`config.mk`:
```
export PLATFORM = asap7
export DESIGN_NAME = pipe_stage_buf
export DESIGN_NICKNAME = d
export VERILOG_FILES = /design/src/rtl/pipe_stage_buf.sv
export SDC_FILE = /design/constraint.sdc
export NUM_CORES = 1
export LEC_CHECK = 0
export ABC_CLOCK_PERIOD_IN_PS = 310
export BUFFER_PORTS_ARGS = -buffer_cell BUFx2_ASAP7_75t_R
export CAP_MARGIN = 20
export CORE_ASPECT_RATIO = 1.2
export CORE_UTILIZATION = 45
export CORNER = BC
export CTS_CLUSTER_SIZE = 40
export DETAILED_ROUTE_END_ITERATION = 10
export PLACE_DENSITY = 0.74
export SLEW_MARGIN = 20
export SYNTH_ARGS = -nofsm -noshare
export SYNTH_HDL_FRONTEND = slang
export SYNTH_SLANG_ARGS = --single-unit
```
`constraint.sdc`:
```
# times in ps, capacitances in fF
create_clock -name clk_i -period 310 [get_ports clk_i]
set_input_delay 62 -clock clk_i [delete_from_list [all_inputs] [get_ports clk_i]]
set_output_delay 62 -clock clk_i [all_outputs]
set_load 0.5 [all_outputs]
```
`src/rtl/pipe_stage_buf.sv`:
```
// Width-parametrised pipeline stage: valid/ready handshake over a main + skid register pair,
// with a registered in_ready, synchronous flush to CLR_VAL. Optional perf counters under PIPE_PERF_EN.
module pipe_stage_buf #(
    parameter int                 WIDTH   = 32,
    parameter logic [WIDTH-1:0]   CLR_VAL = '0,
    parameter int                 CNT_W   = 16
) (
    input  logic              clk_i,
    input  logic              rst_i,
    input  logic              in_valid_i,
    output logic              in_ready_o,
    input  logic [WIDTH-1:0]  in_data_i,
    output logic              out_valid_o,
    input  logic              out_ready_i,
    output logic [WIDTH-1:0]  out_data_o,
    input  logic              flush_i,
    output logic [1:0]        occupancy_o
`ifdef PIPE_PERF_EN
    ,
    input  logic              perf_clr_i,
    output logic [CNT_W-1:0]  stall_cnt_o,
    output logic [CNT_W-1:0]  flush_cnt_o
`endif
);

    typedef enum logic [1:0] {
        ST_EMPTY = 2'd0,
        ST_ONE   = 2'd1,
        ST_FULL  = 2'd2
    } state_e;

    state_e            state_q, state_d;
    logic [WIDTH-1:0]  main_q,  main_d;
    logic [WIDTH-1:0]  skid_q,  skid_d;
    logic              in_ready_q,  in_ready_d;
    logic              out_valid_q, out_valid_d;
    logic [1:0]        occ_q,       occ_d;
    logic              accept_s;
    logic              emit_s;

    assign accept_s = in_valid_i & in_ready_q;
    assign emit_s   = out_valid_q & out_ready_i;

    // Next-state and storage update; flush overrides every handshake outcome.
    always_comb begin
        state_d = state_q;
        main_d  = main_q;
        skid_d  = skid_q;
        if (flush_i) begin
            state_d = ST_EMPTY;
            main_d  = CLR_VAL;
            skid_d  = CLR_VAL;
        end else begin
            case (state_q)
                ST_EMPTY: begin
                    if (accept_s) begin
                        main_d  = in_data_i;
                        state_d = ST_ONE;
                    end else begin
                        state_d = ST_EMPTY;
                    end
                end
                ST_ONE: begin
                    if (accept_s && emit_s) begin
                        main_d  = in_data_i;
                        state_d = ST_ONE;
                    end else if (accept_s) begin
                        skid_d  = in_data_i;
                        state_d = ST_FULL;
                    end else if (emit_s) begin
                        state_d = ST_EMPTY;
                    end else begin
                        state_d = ST_ONE;
                    end
                end
                ST_FULL: begin
                    if (emit_s) begin
                        main_d  = skid_q;
                        state_d = ST_ONE;
                    end else begin
                        state_d = ST_FULL;
                    end
                end
                default: begin
                    state_d = ST_EMPTY;
                    main_d  = CLR_VAL;
                    skid_d  = CLR_VAL;
                end
            endcase
        end
    end

    // Handshake outputs decoded from the next state so they leave straight from flops.
    always_comb begin
        in_ready_d  = 1'b1;
        out_valid_d = 1'b0;
        occ_d       = 2'd0;
        case (state_d)
            ST_EMPTY: begin
                in_ready_d  = 1'b1;
                out_valid_d = 1'b0;
                occ_d       = 2'd0;
            end
            ST_ONE: begin
                in_ready_d  = 1'b1;
                out_valid_d = 1'b1;
                occ_d       = 2'd1;
            end
            ST_FULL: begin
                in_ready_d  = 1'b0;
                out_valid_d = 1'b1;
                occ_d       = 2'd2;
            end
            default: begin
                in_ready_d  = 1'b1;
                out_valid_d = 1'b0;
                occ_d       = 2'd0;
            end
        endcase
    end

    // State, storage and registered handshake outputs.
    always_ff @(posedge clk_i or posedge rst_i) begin
        if (rst_i) begin
            state_q     <= ST_EMPTY;
            main_q      <= CLR_VAL;
            skid_q      <= CLR_VAL;
            in_ready_q  <= 1'b1;
            out_valid_q <= 1'b0;
            occ_q       <= 2'd0;
        end else begin
            state_q     <= state_d;
            main_q      <= main_d;
            skid_q      <= skid_d;
            in_ready_q  <= in_ready_d;
            out_valid_q <= out_valid_d;
            occ_q       <= occ_d;
        end
    end

    assign in_ready_o  = in_ready_q;
    assign out_valid_o = out_valid_q;
    assign out_data_o  = main_q;
    assign occupancy_o = occ_q;

`ifdef PIPE_PERF_EN
    logic [CNT_W-1:0] stall_cnt_q, stall_cnt_d;
    logic [CNT_W-1:0] flush_cnt_q, flush_cnt_d;

    function automatic logic [CNT_W-1:0] sat_inc(input logic [CNT_W-1:0] v);
        if (&v) begin
            return v;
        end else begin
            return v + {{(CNT_W-1){1'b0}}, 1'b1};
        end
    endfunction

    // Counter updates; clear beats increment, and only flushes that discard beats count.
    always_comb begin
        stall_cnt_d = stall_cnt_q;
        flush_cnt_d = flush_cnt_q;
        if (perf_clr_i) begin
            stall_cnt_d = {CNT_W{1'b0}};
            flush_cnt_d = {CNT_W{1'b0}};
        end else begin
            if (out_valid_q && !out_ready_i) begin
                stall_cnt_d = sat_inc(stall_cnt_q);
            end else begin
                stall_cnt_d = stall_cnt_q;
            end
            if (flush_i && (state_q != ST_EMPTY)) begin
                flush_cnt_d = sat_inc(flush_cnt_q);
            end else begin
                flush_cnt_d = flush_cnt_q;
            end
        end
    end

    // Counter registers.
    always_ff @(posedge clk_i or posedge rst_i) begin
        if (rst_i) begin
            stall_cnt_q <= {CNT_W{1'b0}};
            flush_cnt_q <= {CNT_W{1'b0}};
        end else begin
            stall_cnt_q <= stall_cnt_d;
            flush_cnt_q <= flush_cnt_d;
        end
    end

    assign stall_cnt_o = stall_cnt_q;
    assign flush_cnt_o = flush_cnt_q;
`endif

endmodule
```
==> results_dict.tcl, run 1 <==
set metrics [dict create \
    multiInputGateArea_sq_um 21.5 \
    synth_comb_area_leader "compound AO/OA/AOI/OAI gates" \
    ff2ff_path_depth 4 \
    yosysTopAreaCell "DFFASRHQNx1" \
    gp_routability_congestion 0.536 \
    critPathTopFamily "buffers and inverters" \
    synth-async-reset-ratio 1.00 \
    yosysWarnings 1 \
    seqPwrFrac 0.373 \
    placed_area_sq_um 62.0 \
    core_sq_um 118 \
    clk_path_buf_depth 2 \
    final.setup.tns_ps 0 \
    grt-busiest-layer "M2" \
    grt_max_degree 38 \
    cellLeakagePower_uw 0.0299 \
    final_common_cell "BUFx2" \
    clock_latency_ps 45 \
    crit_start "occupancy_o[1]" \
    setup_viol 0 \
    antenna_cells 0 \
    vias_per_cell 6.43 \
    synth_adder_area_share 0 \
    netlist_instances 373 \
    synth.avg_cell_area_sq_um 0.144 \
    vdd_drop_max_mv 3.68 \
    cp.buffers_inverters 2 \
    cts-root-buf "BUFx4" \
    maxCapViolations 0 \
    p_sw_uw 236 \
    fin_hold_ws_ps 29.5 \
    vias 3801 \
    combPwrFrac 0.267 \
    crit_type "flip-flop to output pin" \
    cp.required_ps 248 \
    worst_setup_path_start_kind "flip-flop" \
    use_m3 0.170 \
    fmax_ghz 3.68 \
    grtUsagem4 0.0300 \
    overflow 0 \
    post-cts-setup-buffers 0 \
    register_area_sq_um 25.8 \
    post-place-ws_ps 51.8 \
    fp.dieW_um 12.0 \
    dp.final_hpwl_um 760 \
    synthTopCellsByArea "DFFASRHQNx1 48%, OA21x2 8.4%, AO22x2 8.1%" \
    hold_viol 0 \
    ys_types 27 \
    cts_made_buffers 9 \
    cts_tree "built" \
    holdPathStages 2 \
    cpPeakStageDelay_ps 73 \
    drt_first_pass_iters 3 \
    synthFlopType "DFFASRHQNx1" \
    layout-drive-gt1-share 0.402 \
    synth_seq_cells 68 \
    initial_core_util 0.455 \
    p_clk_frac 0.359 \
    min_from "in_data_i[23]" \
    end_kind "output pin" \
    cts_max_level 3 \
    hold_path_class "input port to flip-flop" \
    grt_pass1_vias 3688 \
    syn_area_sq_um 53.7 \
    area_delta_synth_final_pct 19.0 \
    ctsHoldBuffers 0 \
    die-area_sq_um 167 \
    use_m2 0.181 \
    synth_xor_area_frac 0.00326 \
    drc_errors 0 \
    ios 73 \
    synth_top_area_frac 0.480 \
    critPathMaxFanout 25 \
    period_share 0.876 \
    post_cts_resized 0 \
    fin_worst_skew_ps 1.99 \
    cp_cell_sequence "INVx1 > BUFx2" \
    tightestPinTransition_ps 143 \
    crit_cells 2 \
    fin_ws_ps 38.5 \
    std_cell_rows 44 \
    final_nets 537 \
    grt.total_usage 0.0832 \
    rsz0062_at_grt "false" \
    wirelength_um 1100 \
    yosysSeqAreaShare 0.480 \
    synth_compound_area_frac 0.276 \
    min_period_ps 272 \
    p_per_area_nw_per_um2 11600 \
    slew_headroom 0.554 \
    cp_slowest_cell "INVx1" \
    cts_num_sinks 68 \
    die_y_um 14.0 \
    yosys.area_share.simple 0.122 \
    final_cell_mix "72 x BUFx2, 71 x INVx1, 68 x DFFASRHQNx1, 68 x TIEHIx1, 44 x OA21x2" \
    fin_area_sq_um 63.9 \
    ant_nets 0 \
    internal_power_uw 508 \
    path_clk_slew_ps 17 \
    status "finished clean" \
    worstPathArrival_ps 210 \
    switching_share 0.317 \
    num-fill-cells 645 \
    wl_per_cell_um 1.86 \
    port_buffers 72 \
    final-max-slew-violation-count 0 \
    drtIter0Drc 127 \
    r2r_start "occupancy_o[1]" \
    grt_first_pass_wirelength_um 1800 \
]
## synth_stat cells, types with 2 or more instances
cell type	count
NOR2x1	10
BUFx3	6
DFFASRHQNx1	68
OAI21x1	11
OA21x2	44
AO22x1	2
OA211x2	3
AOI22x1	10
OR4x1	11
BUFx2	14
BUFx6f	11
AND2x2	24
AND3x1	23
AO22x2	30
AO21x1	23
INVx1	72
## through the flow
stage | std cells | total power, uW | util
final | 591 | 744 | 0.542
after global routing | 591 | 768 | 0.542
after global placement | 577 | 481 | 0.525
after floorplan | 440 | 443 | -
after CTS | 591 | 746 | 0.542
after detailed placement | 577 | 483 | 0.525
## power groups by stage
stage,logic [uW],registers (uW),clock network (uW)
3_5_place_dp,199,284,0
2_1_floorplan,160,283,0
5_1_grt,210,279,278
6_report,199,278,268
4_1_cts,200,278,268
3_3_place_gp,197,284,0
## logic make-up after synthesis
logic type | Yosys count
xor gates and xnor gates | 1
buffers and inverters | 104
AOI/OAI and AO/OA | 127
and+or+nand+nor | 72
other | 1
DFF | 68
## area by class of cell
type | instances | share of cell area
Inverter | 73 | 0.0506
Timing Repair Buffer | 80 | 0.0930
Multi-Input combinational cell | 200 | 0.337
Clock buffer | 14 | 0.0299
Tap cell | 88 | 0.0401
Sequential cell | 68 | 0.403
Tie cell | 68 | 0.0465
## per-layer routing
layer | wire length (um) | part of all wire
M7 | 0 | 0
M6 | 0 | 0
M5 | 36 | 0.033
M4 | 110 | 0.10
M3 | 555 | 0.50
M2 | 399 | 0.36
## sequential cells by signal, indices dropped and copies added, names as in the netlist
register / flops
out_data_o: 32
in_ready_o: 1
occupancy_o: 1
skid_q: 32
state_q: 1
out_valid_o: 1
## final timing paths
path	to	slack [ps]
hold / removal	skid_q[23]	29
hold reg to reg	out_data_o[23]	38
min in group asynchronous	out_data_o[21]	34
setup / recovery	occupancy_o[1]	38
max in group asynchronous	skid_q[12]	207
setup reg to reg	skid_q[1]	67
Power figures use the tool's default switching activity.
==> run 2: changes to the inputs <==
- ABC_AREA: unset -> 1
- PLACE_DENSITY: 0.74 -> 0.73
==> run 2 against run 1 <==
Net effect:
- maximum frequency up 0.36%
- utilization down 0.13 points
- total power up 23%
- combinational power up 79%
- clock-buffer cell count down 1
- final cell count up 23%
- via count up 21%
- global-route usage up 0.16 points
- cell area up 20%
- clock power down 9.3%
- die area up 19%
- area after synthesis up 22%
- critical path type is now flip-flop to flip-flop
- largest power group is now combinational cells
==> results_dict.tcl, run 2 <==
set metrics [dict create \
    synth.most_common_cell "INVx1" \
    wl_per_cell_um 1.82 \
    drtIter0Drc 78 \
    worstPathArrival_ps 312 \
    min_period_ps 271 \
    tightestPinTransition_ps 172 \
    ys_types 23 \
    cp_cell_sequence "INVx4 > NOR2x2 > NAND2x2 > INVx2 > OAI21x1 > OAI21x1" \
    critPathMaxFanout 32 \
    fin_util 0.540 \
    netlist_instances 493 \
    clk_path_buf_depth 2 \
    vias_per_cell 6.37 \
    syn_area_sq_um 65.8 \
    vias 4609 \
    hold_viol 0 \
    cts-root-buf "BUFx4" \
    synth_top_area_frac 0.392 \
    final.setup.tns_ps 0 \
    gp_routability_congestion 0.522 \
    num-fill-cells 748 \
    fmax_ghz 3.70 \
    grt_first_pass_wirelength_um 2160 \
    post_cts_resized 0 \
    yosysWarnings 1 \
    slew_headroom 0.463 \
    cts_made_buffers 9 \
    p_per_area_nw_per_um2 12000 \
    clock_latency_ps 46 \
    crit_type "flip-flop to flip-flop" \
    die_y_um 15.2 \
    synthFlopType "DFFASRHQNx1" \
    yosysTopAreaCell "DFFASRHQNx1" \
    cellLeakagePower_uw 0.0345 \
    status "finished clean" \
    yosysSeqAreaShare 0.392 \
    ff2ff_path_depth 6 \
    cp_slowest_cell "INVx2" \
    initial_core_util 0.463 \
    fin_worst_skew_ps 2.28 \
    dp.final_hpwl_um 943 \
    cts_tree "built" \
    layout-drive-gt1-share 0.232 \
    antenna_cells 0 \
    drt_first_pass_iters 3 \
    synth_commonest_cells "105 x INVx1, 68 x DFFASRHQNx1, 67 x OAI21x1" \
    final_cell_mix "104 x INVx1, 73 x BUFx2, 68 x DFFASRHQNx1, 68 x TIEHIx1, 67 x OAI21x1" \
    die-area_sq_um 199 \
    synth.avg_cell_area_sq_um 0.133 \
    area_delta_synth_final_pct 16.7 \
    grt_pass1_vias 4479 \
    synth-async-reset-ratio 1.00 \
    grt.total_usage 0.0847 \
    cpPeakStageDelay_ps 67 \
    rrSetupSlack_ps 39 \
    cp.required_ps 351 \
    core_sq_um 142 \
    setup_viol 0 \
    worst_setup_path_start_kind "flip-flop" \
    hold_path_class "input port to async pin" \
    vdd_drop_max_mv 4.31 \
    rsz0062_at_grt "false" \
    fp.dieW_um 13.0 \
    synthTopCellsByArea "DFFASRHQNx1 39%, OAI21x1 12%, OAI22x1 7.1%" \
    final_common_cell "INVx1" \
    period_share 0.873 \
    final-max-slew-violation-count 0 \
    maxCapViolations 0 \
    wirelength_um 1320 \
    cts_num_sinks 68 \
    end_kind "flip-flop" \
    ios 73 \
    path_clk_slew_ps 17 \
    grt_max_degree 39 \
    post-cts-setup-buffers 0 \
    cts_max_level 3 \
    ctsHoldBuffers 0 \
    path_common_cell "OAI21x1" \
    std_cell_rows 48 \
    ant_nets 0 \
    drc_errors 0 \
    overflow 0 \
    synth_seq_cells 68 \
    port_buffers 72 \
    final_nets 660 \
]
-- run 2: worst paths after layout --
| path | start | endpoint |
|---|---|---|
| min in group clk_i | out_ready_i | state_q[0] |
| max in group asynchronous | rst_i | out_data_o[11] |
| worst min register to register | skid_q[23] | skid_q[23] |
| worst max-delay path | occupancy_o[1] | skid_q[28] |
| worst min-delay path | rst_i | out_data_o[4] |
| worst max register to register | occupancy_o[1] | skid_q[28] |
-- run 2: logic make-up after synthesis --
logic type                Yosys count  synth area share
DFF                                68             0.392
AOI/OAI and AO/OA                 135             0.254
and+or+nand+nor                   140             0.222
buffers and inverters             147             0.127
other                               1          0.000665
xor gates and xnor gates            2           0.00488
-- run 2: power by group --
group	internal [uW]	switching (uW)	leakage (uW)	total [uW]
logic	127	231	0.0257	357
registers	303	15.1	0.00742	318
clock network	122	121	0.00135	243
total	551	367	0.0345	918
-- run 2: area by class of cell --
| type | instances | area [sq um] | area share |
|---|---|---|---|
| clock buffers | 13 | 1.52 | 0.0198 |
| repair buffers | 91 | 7.03 | 0.0915 |
| flip-flops and latches | 68 | 25.8 | 0.336 |
| tie cells | 68 | 2.97 | 0.0387 |
| multi-input cells | 277 | 31.6 | 0.412 |
| inverters | 108 | 4.83 | 0.0629 |
| well taps | 96 | 2.80 | 0.0365 |
| clock inverters | 3 | 0.233 | 0.00304 |
-- run 2: critical path, delay by kind of cell (launching register included) --
family | cells | cell delay [ps]
buffers and inverters | 2 | 80
DFF | 1 | 66
AOI/OAI and AO/OA | 2 | 44
and+or+nand+nor | 2 | 44
-- run 2: through the flow --
stage / hold slack [ps] / instances / setup slack, ps / power (uW) / instance area (sq um)
floorplan: 43.9 / 560 / 68.6 / 615 / 68.7
global route: 29.0 / 724 / 36.9 / 951 / 76.8
global placement: 45.4 / 708 / 45.9 / 680 / 75.0
finish: 28.2 / 724 / 39.4 / 918 / 76.8
CTS: 29.2 / 724 / 52.6 / 923 / 76.8
detailed placement: 45.8 / 708 / 43.3 / 684 / 75.0
-- run 2: routing by layer --
metal | wire length [um] | vias to the layer above | GRT usage | share of wire
M1 | - | 1758 | - | -
M2 | 460 | 2514 | 0.188 | 0.35
M3 | 692 | 290 | 0.179 | 0.53
M4 | 131 | 47 | 0.0212 | 0.099
M5 | 33 | 0 | 0.0246 | 0.025
M6 | 0 | 0 | 0 | 0
M7 | 0 | - | 0 | 0
==> run 3: changes to the inputs <==
- GPL_TIMING_DRIVEN: unset -> 0
==> run 3 against run 2 <==
Net effect:
- register-to-register slack improved by 68 ps
- sequential share of layout area fell by 1.1 points
- worst hold slack got worse by 4.2 ps
- flip-flop and latch count did not move
- total power rose by 4.4%
- die area did not move
- largest power group unchanged
==> results_dict.tcl, run 3 (synthesis results as in run 2) <==
set metrics [dict create \
    post-cts-setup-buffers 0 \
    layout-drive-gt1-share 0.257 \
    final_nets 681 \
    final-max-slew-violation-count 0 \
    wirelength_m2_um 472 \
    worstPathArrival_ps 180 \
    clock_latency_ps 46 \
    wl_m3_um 680 \
    initial_core_util 0.463 \
    wirelength_um 1310 \
    cellLeakagePower_uw 0.0367 \
    final_cell_mix "104 x INVx1, 103 x BUFx2, 68 x DFFASRHQNx1, 68 x TIEHIx1, 67 x OAI21x1" \
    dr_wl_m4_um 116 \
    fp.dieW_um 13.0 \
    post_cts_resized 0 \
    std_cell_rows 48 \
    fin_area_sq_um 79.3 \
    setup_viol 0 \
    area_delta_synth_final_pct 20.6 \
    path_clk_slew_ps 17 \
    vias_per_cell 6.22 \
    clk_path_buf_depth 2 \
    vias 4635 \
    ctsHoldBuffers 0 \
    ant_nets 0 \
    grt.total_usage 0.0846 \
    ios 73 \
    status "finished clean" \
    grt_pass1_vias 4618 \
    r2r_start "occupancy_o[1]" \
    num-fill-cells 769 \
    crit_type "flip-flop to output pin" \
    gp_routability_congestion 0.528 \
    rrSetupSlack_ps 107 \
    final.setup.tns_ps 0 \
    fmax_ghz 4.13 \
    placed_area_sq_um 77.3 \
    min_period_ps 242 \
    dp.final_hpwl_um 987 \
    maxCapViolations 0 \
    critPathMaxFanout 10 \
    die-area_sq_um 199 \
    p_per_area_nw_per_um2 12100 \
    die_y_um 15.2 \
    post-place-ws_ps 97.3 \
    drtIter0Drc 104 \
    port_buffers 71 \
    hold_path_class "input port to async pin" \
    core_sq_um 142 \
    fin_worst_skew_ps 2.97 \
    stdcell_count 745 \
    reg2reg_to "out_data_o[0]" \
    drt_first_pass_iters 3 \
    final_common_cell "INVx1" \
    drc_errors 0 \
    fin_hold_ws_ps 23.9 \
    hold_viol 0 \
    cts_made_buffers 9 \
    fin_ws_ps 67.7 \
    tightestPinTransition_ps 74.9 \
    cts_num_sinks 68 \
    cp.required_ps 248 \
    period_share 0.782 \
    antenna_cells 0 \
    cts-root-buf "BUFx4" \
    end_kind "output pin" \
    grt_max_degree 32 \
    worst_setup_path_start_kind "flip-flop" \
    vdd_drop_max_mv 4.46 \
    wl_per_cell_um 1.76 \
    ff2ff_path_depth 8 \
    slew_headroom 0.766 \
    cts_max_level 3 \
    rsz0062_at_grt "false" \
    grt_first_pass_wirelength_um 2170 \
    cts_tree "built" \
    dpl.cell_count 729 \
    overflow 0 \
]
run 3: changes by cell type in the layout (fill, tap and decap cells not counted), sizes merged:
| cell | before | now |
|---|---|---|
| INV | 111 | 110 |
| BUF | 104 | 126 |
run 3: area by class of cell:
cell class                      count  area, sq um  area share
Multi-Input combinational cell    277         31.6       0.399
Sequential cell                    68         25.8       0.325
Timing Repair Buffer               73         5.82      0.0733
Inverter                          108         4.83      0.0608
Buffer                             39         3.54      0.0447
Tie cell                           68         2.97      0.0375
Tap cell                           96         2.80      0.0353
Clock buffer                       14         1.81      0.0228
Clock inverter                      2        0.160     0.00202
run 3: how the worst max path moves through the flow:
stage	cells past startpoint	slack (ps)	end	start
after CTS	4	68	occupancy_o[0]	state_q[0]
after global routing	4	60	occupancy_o[0]	state_q[0]
after floorplan	1	69	in_ready_o	rst_i
final	4	68	occupancy_o[0]	state_q[0]
after global placement	2	2	in_ready_o	rst_i
after detailed placement	7	97	out_data_o[0]	flush_i
run 3: metrics by stage:
step	total power (uW)	util
finish	958	0.558
CTS	964	0.558
detailed placement	697	0.544
global route	993	0.558
global placement	691	0.540
floorplan	615	-
run 3: power by group:
part | internal, uW | switching (uW) | total (uW) | leakage [uW]
logic | 137 | 234 | 371 | 0.0277
registers | 303 | 14.1 | 317 | 0.00742
clock network | 149 | 121 | 270 | 0.00160
run 3: routing by layer:
layer	track usage	vias to the layer above	part of all wire
M7	0	-	0
M6	0	0	0
M5	0.0238	0	0.029
M4	0.0247	43	0.089
M3	0.175	232	0.52
M2	0.189	2560	0.36
M1	-	1800	-
run 3: worst max-delay path, stage by stage, from the launching register on:
cell	delay, ps
DFFASRHQNx1	50
BUFx2	29
BUFx2	29
INVx1	9
BUFx2	13
